### src/rtl/atan2_angle_quantiser.sv
// Three-stage angle quantiser for ORB orientation: compares |y|<<FRAC_BITS against |x|*T[k]
// for every tangent threshold and reports quadrant, in-quadrant bin and global angle index.
module atan2_angle_quantiser #(
  parameter int BIT_WIDTH = 12,
  parameter int FRAC_BITS = 9,
  parameter int NUM_T     = 25,
  parameter int T_WIDTH   = 12,
  parameter logic [NUM_T*T_WIDTH-1:0] TAN_TABLE = {
    12'd2036, 12'd676, 12'd404, 12'd286, 12'd220, 12'd177, 12'd147, 12'd125, 12'd108,
    12'd94, 12'd82, 12'd72, 12'd63, 12'd56, 12'd49, 12'd43, 12'd37, 12'd32, 12'd27,
    12'd23, 12'd18, 12'd14, 12'd10, 12'd6, 12'd2},
  parameter int IDX_W     = $clog2(4*(NUM_T+1)),
  localparam int BIN_W    = $clog2(NUM_T+1)
) (
  input  logic                 clk,
  input  logic                 rst,
  input  logic                 ena,
  input  logic                 in_valid,
  input  logic [BIT_WIDTH-1:0] x,
  input  logic [BIT_WIDTH-1:0] y,
  output logic                 out_valid,
  output logic [1:0]           quadrant,
  output logic [BIN_W-1:0]     bin,
  output logic [IDX_W-1:0]     angle_idx
);

  localparam int PW = BIT_WIDTH + T_WIDTH;
  localparam int YW = BIT_WIDTH + FRAC_BITS;
  localparam int CW = (PW > YW) ? PW : YW;

  // Constant multiply as a sum of shifted copies; c is a table constant so this folds to adders.
  function automatic logic [PW-1:0] mul_const(input logic [BIT_WIDTH-1:0] a,
                                              input logic [T_WIDTH-1:0] c);
    logic [PW-1:0] acc;
    acc = '0;
    for (int b = 0; b < T_WIDTH; b++) begin
      if (c[b]) acc = acc + (PW'(a) << b);
    end
    return acc;
  endfunction

  // Stage 1 state
  logic                 s1_valid_reg;
  logic [1:0]           s1_quad_reg;
  logic [BIT_WIDTH-1:0] ax_reg, ay_reg;
  // Stage 2 state
  logic                 s2_valid_reg;
  logic [1:0]           s2_quad_reg;
  logic [PW-1:0]        p_reg [NUM_T];
  logic [YW-1:0]        y_reg;

  logic [BIT_WIDTH-1:0] ax_next, ay_next;
  logic [1:0]           quad_next;
  logic [PW-1:0]        p_next [NUM_T];
  logic [YW-1:0]        y_next;
  logic [NUM_T-1:0]     ge;
  logic [BIN_W-1:0]     cnt;
  logic [BIN_W-1:0]     bin_next;
  logic [IDX_W-1:0]     idx_next;

  // Two's complement negation of the most negative value wraps to 2^(BIT_WIDTH-1), which is
  // exactly its magnitude when read as unsigned.
  assign ax_next   = x[BIT_WIDTH-1] ? (~x + BIT_WIDTH'(1)) : x;
  assign ay_next   = y[BIT_WIDTH-1] ? (~y + BIT_WIDTH'(1)) : y;
  assign quad_next = {y[BIT_WIDTH-1], x[BIT_WIDTH-1] ^ y[BIT_WIDTH-1]};
  assign y_next    = YW'(ay_reg) << FRAC_BITS;

  for (genvar gi = 0; gi < NUM_T; gi++) begin : g_thresh
    localparam logic [T_WIDTH-1:0] TK = TAN_TABLE[gi*T_WIDTH +: T_WIDTH];
    assign p_next[gi] = mul_const(ax_reg, TK);
    assign ge[gi]     = CW'(y_reg) >= CW'(p_reg[gi]);
  end

  // Thresholds are monotonic, so ge is a thermometer code and its popcount is the bin.
  always_comb begin
    cnt = '0;
    for (int k = 0; k < NUM_T; k++) begin
      cnt = cnt + BIN_W'(ge[k]);
    end
  end

  // Odd quadrants run the angle the other way relative to |y|/|x|.
  assign bin_next = s2_quad_reg[0] ? (BIN_W'(NUM_T) - cnt) : cnt;
  assign idx_next = IDX_W'(s2_quad_reg) * IDX_W'(NUM_T + 1) + IDX_W'(bin_next);

  always_ff @(posedge clk) begin
    if (rst) begin
      s1_valid_reg <= 1'b0;
      s1_quad_reg  <= '0;
      ax_reg       <= '0;
      ay_reg       <= '0;
      s2_valid_reg <= 1'b0;
      s2_quad_reg  <= '0;
      y_reg        <= '0;
      for (int k = 0; k < NUM_T; k++) p_reg[k] <= '0;
      out_valid    <= 1'b0;
      quadrant     <= '0;
      bin          <= '0;
      angle_idx    <= '0;
    end else if (ena) begin
      s1_valid_reg <= in_valid;
      s1_quad_reg  <= quad_next;
      ax_reg       <= ax_next;
      ay_reg       <= ay_next;
      s2_valid_reg <= s1_valid_reg;
      s2_quad_reg  <= s1_quad_reg;
      y_reg        <= y_next;
      for (int k = 0; k < NUM_T; k++) p_reg[k] <= p_next[k];
      out_valid    <= s2_valid_reg;
      quadrant     <= s2_quad_reg;
      bin          <= bin_next;
      angle_idx    <= idx_next;
    end
  end

endmodule

### config.mk
export PLATFORM = ihp-sg13g2
export DESIGN_NAME = atan2_angle_quantiser
export DESIGN_NICKNAME = d
export VERILOG_FILES = /design/src/rtl/atan2_angle_quantiser.sv
export SDC_FILE = /design/constraint.sdc
export NUM_CORES = 2
export LEC_CHECK = 0
export ABC_AREA = 1
export ABC_CLOCK_PERIOD_IN_PS = 3200
export BUFFER_PORTS_ARGS = -buffer_cell sg13g2_buf_2
export CAP_MARGIN = 20
export CELL_PAD_IN_SITES_DETAIL_PLACEMENT = 2
export CELL_PAD_IN_SITES_GLOBAL_PLACEMENT = 2
export CORE_ASPECT_RATIO = 0.6
export CORE_MARGIN = 25
export CORE_UTILIZATION = 35
export CTS_CLUSTER_DIAMETER = 40
export DETAILED_ROUTE_END_ITERATION = 8
export PLACE_DENSITY_LB_ADDON = 0.15
export REMOVE_ABC_BUFFERS = 1
export SLEW_MARGIN = 20
export SYNTH_ARGS = -nofsm -noshare
export SYNTH_HDL_FRONTEND = slang
export SYNTH_SLANG_ARGS = --single-unit
### constraint.sdc
create_clock -name clk -period 3.2 [get_ports clk]
set_input_delay 0.64 -clock clk [delete_from_list [all_inputs] [get_ports clk]]
set_output_delay 0.64 -clock clk [all_outputs]
set_load 0.01 [all_outputs]
Word level (Yosys, flattened, before mapping)
Memory sizes are Yosys's and may differ from the RTL's.
Cells that the tools add are included.
- bitwise logic cells: 28
- multipliers: 1
- magnitude comparators: 25
- add/sub/neg operators: 77
- muxes and demuxes: 33
- operators with widths (operator ; number):
    greater-or-equal comparator 21 x 24 -> 1 bit ; 25
    2-to-1 mux 24 bit ; 25
    adder 5 x 1 -> 5 bit ; 20
    adder 24 x 17 -> 24 bit ; 4
    adder 17 x 17 -> 18 bit ; 4
    adder 24 x 16 -> 24 bit ; 3
    adder 16 x 16 -> 17 bit ; 3
    adder 24 x 15 -> 24 bit ; 2
    adder 24 x 18 -> 24 bit ; 2
    adder 18 x 19 -> 20 bit ; 2
    adder 19 x 19 -> 20 bit ; 2
    adder 17 x 18 -> 19 bit ; 2
    adder 18 x 18 -> 19 bit ; 2
    adder 14 x 16 -> 17 bit ; 2
    adder 15 x 15 -> 16 bit ; 2
    bitwise OR 1 bit ; 25
    adder 12 x 1 -> 12 bit, second input constant ; 2
    adder 24 x 14 -> 24 bit ; 1
    adder 24 x 19 -> 24 bit ; 1
    adder 24 x 20 -> 24 bit ; 1
    2-to-1 mux 12 bit ; 2
    NOT 12 bit ; 2
    adder 22 x 22 -> 23 bit ; 1
    adder 20 x 21 -> 22 bit ; 1
    other kinds (24) ; 28
- memories: 1
- output and inout bits: 15
- bits in registers: 57
- bits in writable memories: 600
- word-level logic and storage cells: 176
- memories (memory ; depth ; bits a word ; read ports ; clocked after memory_dff ; wr ports ; line ; RTL):
    p_reg ; 25 ; 24 ; 25 ; 0 ; 25 ; 49 ; logic [PW-1:0] p_reg [NUM_T];

Longest topological paths before layout
An unclocked memory read counts as a cell.
- word-level depth: 29
- depth in mapped cells: 52

Least setup slack after synthesis
No wires, ideal clock.
- path kind: reg2reg
- from: register ax_reg[3]
- to: register, netlist name p_reg[0][522]
- buffers on the path: 4
- data required time: 3.077 ns
- cell stages (with the launch flop): 42
- data arrival time: 3.365 ns
- setup slack: -0.288 ns
- period minus slack after synthesis: 3.488 ns
- cells stage by stage: dfrbpq_1 buf_16 buf_16 nor2_2 nor2_2 inv_4 nor2_2 inv_2 a21oi_2 nand2b_1 nand2_2 buf_8 xnor2_1 nor2b_1 a21oi_2 a21oi_2 o21ai_1 xnor2_1 [... 6 more ...] buf_8 o21ai_1 nand2_2 inv_4 a21oi_2 nand2_2 nand2_2 inv_4 nand2_2 nand2_2 inv_2 o21ai_1 nand2b_2 nand3_1 nand3_1 inv_2 a22oi_1 o21ai_1
- RTL lines (what ; line ; RTL):
    start, declared ; 45 ; logic [BIT_WIDTH-1:0] ax_reg, ay_reg;
    start signal, assigned ; 103 ; ax_reg <= ax_next;

==> impl_metrics.py <==
metrics = {
    "timing": {
        "drv_fanout": 1,
        "finalHoldViolations": 0,
        "fin_crit_sh_pct": 149,
        "setup_viol": 152,
        "finalSetupTns_ns": -96.12,
        "skew_ns": 0.0227,
        "timing.hold.ws_ns": 0.295,
        "fmax_ghz": 0.210,
        "max-slew-margin-rel_pct": 75.5,
        "period_minus_slack_ns": 4.77,
        "worst_pin_slew_ns": 0.615,
        "rsz0062_at_grt": "yes",
        "report.final.slew_viol_count": 0,
        "setup_slack_ns": -1.57,
    },
    "die": {
        "core_sq_mm": 0.158,
        "fp.dieArea_sq_mm": 0.204,
        "tapCellCount": 0,
        "die_h_um": 360,
        "die_x_um": 566,
        "initial_core_util_pct": 35.4,
        "row_count": 81,
        "io_pins": 43,
    },
    "detailed_routing": {
        "dr.pass1.iters": 5,
        "antenna_left": 0,
        "wl_metal4_um": 29500,
        "route.detailed.drc": 0,
        "wl_metal3_um": 140000,
        "wl_per_cell_um": 45.5,
        "viasPerCell": 6.65,
        "finalWirelength_um": 324000,
        "vias": 47259,
        "detail_route.iter0.violations": 4926,
        "wl_metal2_um": 151000,
    },
    "pwr": {
        "p_leak_uw": 5.11,
        "power_density_mw_per_mm2": 398,
        "ir_drop_v": 0.0619,
        "intPower_uw": 19500,
        "clockPowerShare_pct": 25.6,
        "p_comb_share_pct": 52.0,
        "switching_share_pct": 40.7,
        "finalPower_uw": 32800,
        "p_switching_uw": 13400,
        "pwr-share-seq_pct": 22.4,
    },
    "final_layout": {
        "fill_cells": 10786,
        "antenna_cells": 0,
        "largest_register_ffs": 314,
        "final_util_pct": 52.3,
        "area_growth_pct": 47.5,
        "stdcell_area_sq_mm": 0.0825,
        "finalNetCount": 7063,
        "layout-drive-gt1-share_pct": 17.1,
    },
    "setup_path": {
        "ff2ff_setup_slack_ns": -1.57,
        "r2r-end": "angle_idx[5]",
        "crit_slowest_cell": "o21ai_1",
        "required_ns": 3.44,
        "r2r_start": "p_reg[0][578]",
        "end_kind": "register",
        "path_buf_inv": 6,
        "cp_top_family": "simple AND/OR/NAND/NOR gates",
        "startpoint": "p_reg[0][578]",
        "path_class": "register to register",
        "cpPeakStageDelay_ns": 0.26,
        "critPathMaxFanout": 4,
        "start_kind": "register",
        "reg2regPathDepth": 37,
        "cp.arrival_ns": 5.01,
    },
    "hold_path": {
        "min_path_type": "register to register",
        "min_from": "bin[2]",
        "min_to": "bin[2]",
        "min_path_cells": 2,
    },
    "synth": {
        "synth-seq-cells": 370,
        "synth.cell_area_sq_mm": 0.0559,
        "synthDistinctLibCells": 38,
        "syn_area_per_cell_sq_um": 12.0,
        "ys_seq_area_share_pct": 32.4,
        "yosysWarnings": 2,
        "synth_cells": 4656,
    },
    "grt": {
        "gr-total-overflow": 0,
        "grt_first_pass_wirelength_um": 394000,
        "grt_max_degree": 17,
        "grt_pass1_vias": 44160,
        "grt_usage_pct": 17.4,
        "grt_antenna_before_repair": 0,
    },
    "clock_network": {
        "clk_path_buf_depth": 3,
        "cts_root_buf": "buf_16",
        "clock_latency_ns": 0.37,
        "clkTransAtPathRegs_ns": 0.02,
        "cts_made_buffers": 104,
        "postCtsHoldBufs": 0,
        "cts_tree": "done",
        "h-tree-depth": 4,
        "clock-sinks": 370,
    },
    "status": {
        "outcome": "finished, violations left",
        "violations": "fanout limit, setup timing",
    },
    "placed_design": {
        "gp_congestion": 0.524,
        "placed_area_sq_mm": 0.0704,
        "portBuffers": 42,
        "dp_hpwl_um": 189000,
    },
    "run": {
        "drv_cap": 0,
    },
}
==> final cells by class <==
cell class | instances | area, sq um | share of cell area, %
clock buffer | 133 | 5730 | 6.94
sequential | 370 | 18100 | 22.0
tie | 370 | 2690 | 3.25
clock inverter | 46 | 336 | 0.407
multi-input combinational | 3362 | 33000 | 40.0
timing repair buffer | 2170 | 18800 | 22.8
inverter | 657 | 3840 | 4.65
==> cells in the final DEF, fill, tap and decap left out, types with 15 or more instances in the layout <==
| master | n |
|---|---|
| a21o_1 | 86 |
| a21oi_1 | 180 |
| a21oi_2 | 104 |
| a221oi_1 | 15 |
| a22oi_1 | 139 |
| and2_1 | 49 |
| buf_1 | 1696 |
| buf_16 | 127 |
| buf_2 | 304 |
| buf_4 | 52 |
| buf_8 | 124 |
| dfrbpq_1 | 360 |
| inv_1 | 578 |
| inv_2 | 95 |
| inv_4 | 28 |
| nand2_1 | 606 |
| nand2_2 | 226 |
| nand2b_1 | 111 |
| nand3_1 | 141 |
| nand3b_1 | 27 |
| nand4_1 | 22 |
| nor2_1 | 334 |
| nor2_2 | 104 |
| nor2b_1 | 37 |
| nor3_1 | 42 |
| nor4_1 | 21 |
| o21ai_1 | 688 |
| tiehi | 370 |
| xnor2_1 | 256 |
| xor2_1 | 121 |
==> power by group through the flow <==
stage                     clock network (uW)  registers [uW]  logic [uW]
after detailed placement                   0            7310       11900
after floorplan                            0            7290        6890
final                                   8390            7370       17100
after global routing                    8550            7390       17800
after global placement                     0            7300       11200
after CTS                               8070            7290       14200
==> worst min-delay path, cell delays in order (launching register included) <==
cell	delay [ns]
dfrbpq_1	0.18
nand2_1	0.04
o21ai_1	0.04
==> Yosys cell counts (all sizes together) <==
| master | count | area [sq um] |
|---|---|---|
| nand3b | 27 | 343 |
| a221oi | 15 | 218 |
| xor2 | 121 | 1760 |
| and2 | 61 | 553 |
| nor2b | 49 | 452 |
| nor3 | 47 | 434 |
| a21oi | 284 | 2630 |
| inv | 657 | 3670 |
| nand2 | 832 | 6210 |
| nor2 | 438 | 3280 |
| buf | 266 | 2690 |
| a21o | 87 | 1110 |
| xnor2 | 256 | 3720 |
| nor4 | 22 | 240 |
| o21ai | 688 | 6240 |
| tiehi | 1 | 7.26 |
| and3 | 2 | 25.4 |
| nand3 | 141 | 1280 |
| dfrbpq | 370 | 18100 |
| nand4 | 22 | 240 |
| or3 | 1 | 12.7 |
| nand2b | 120 | 1110 |
| or2 | 10 | 90.7 |
| a22oi | 139 | 1510 |
==> worst max path at each step <==
| stage | endpoint | slack [ns] | cells past startpoint |
|---|---|---|---|
| after floorplan | angle_idx[3] | -4.09 | 3 |
| after global placement | p_reg[0][521] | -0.80 | 36 |
| after detailed placement | angle_idx[5] | -1.06 | 48 |
| after CTS | angle_idx[5] | -0.86 | 38 |
| after global routing | angle_idx[5] | -1.68 | 39 |
| final | angle_idx[5] | -1.57 | 37 |
==> stage by stage <==
step / setup slack [ns] / cells
detailed placement: -1.06 / 6570
CTS: -0.856 / 7041
global route: -1.68 / 7108
global placement: -0.804 / 6570
floorplan: -4.09 / 4759
finish: -1.57 / 7108
==> routing by layer <==
metal	vias to the layer above	track usage (%)	part of all wire, %
Metal2	24094	40.4	47
Metal5	-	0.296	1.1
Metal3	3318	28.8	43
Metal1	19725	-	-
Metal4	122	1.25	9.1
==> kinds of logic after synthesis <==
logic type	share of synthesized area, %
compound gates	20.9
xor+xnor	9.78
buf+inv	11.4
flops	32.4
other cells	0.0130
simple gates	25.5
==> timing repair <==
item / 4_1_cts / 5_1_grt
endpoints found under the setup margin: 116 / 153
gates cloned: 0 / 0
setup buffers: 301 / 295
pin swaps: 123 / 273
gates resized for setup: 267 / 536
(Power assumes the default switching activity.)
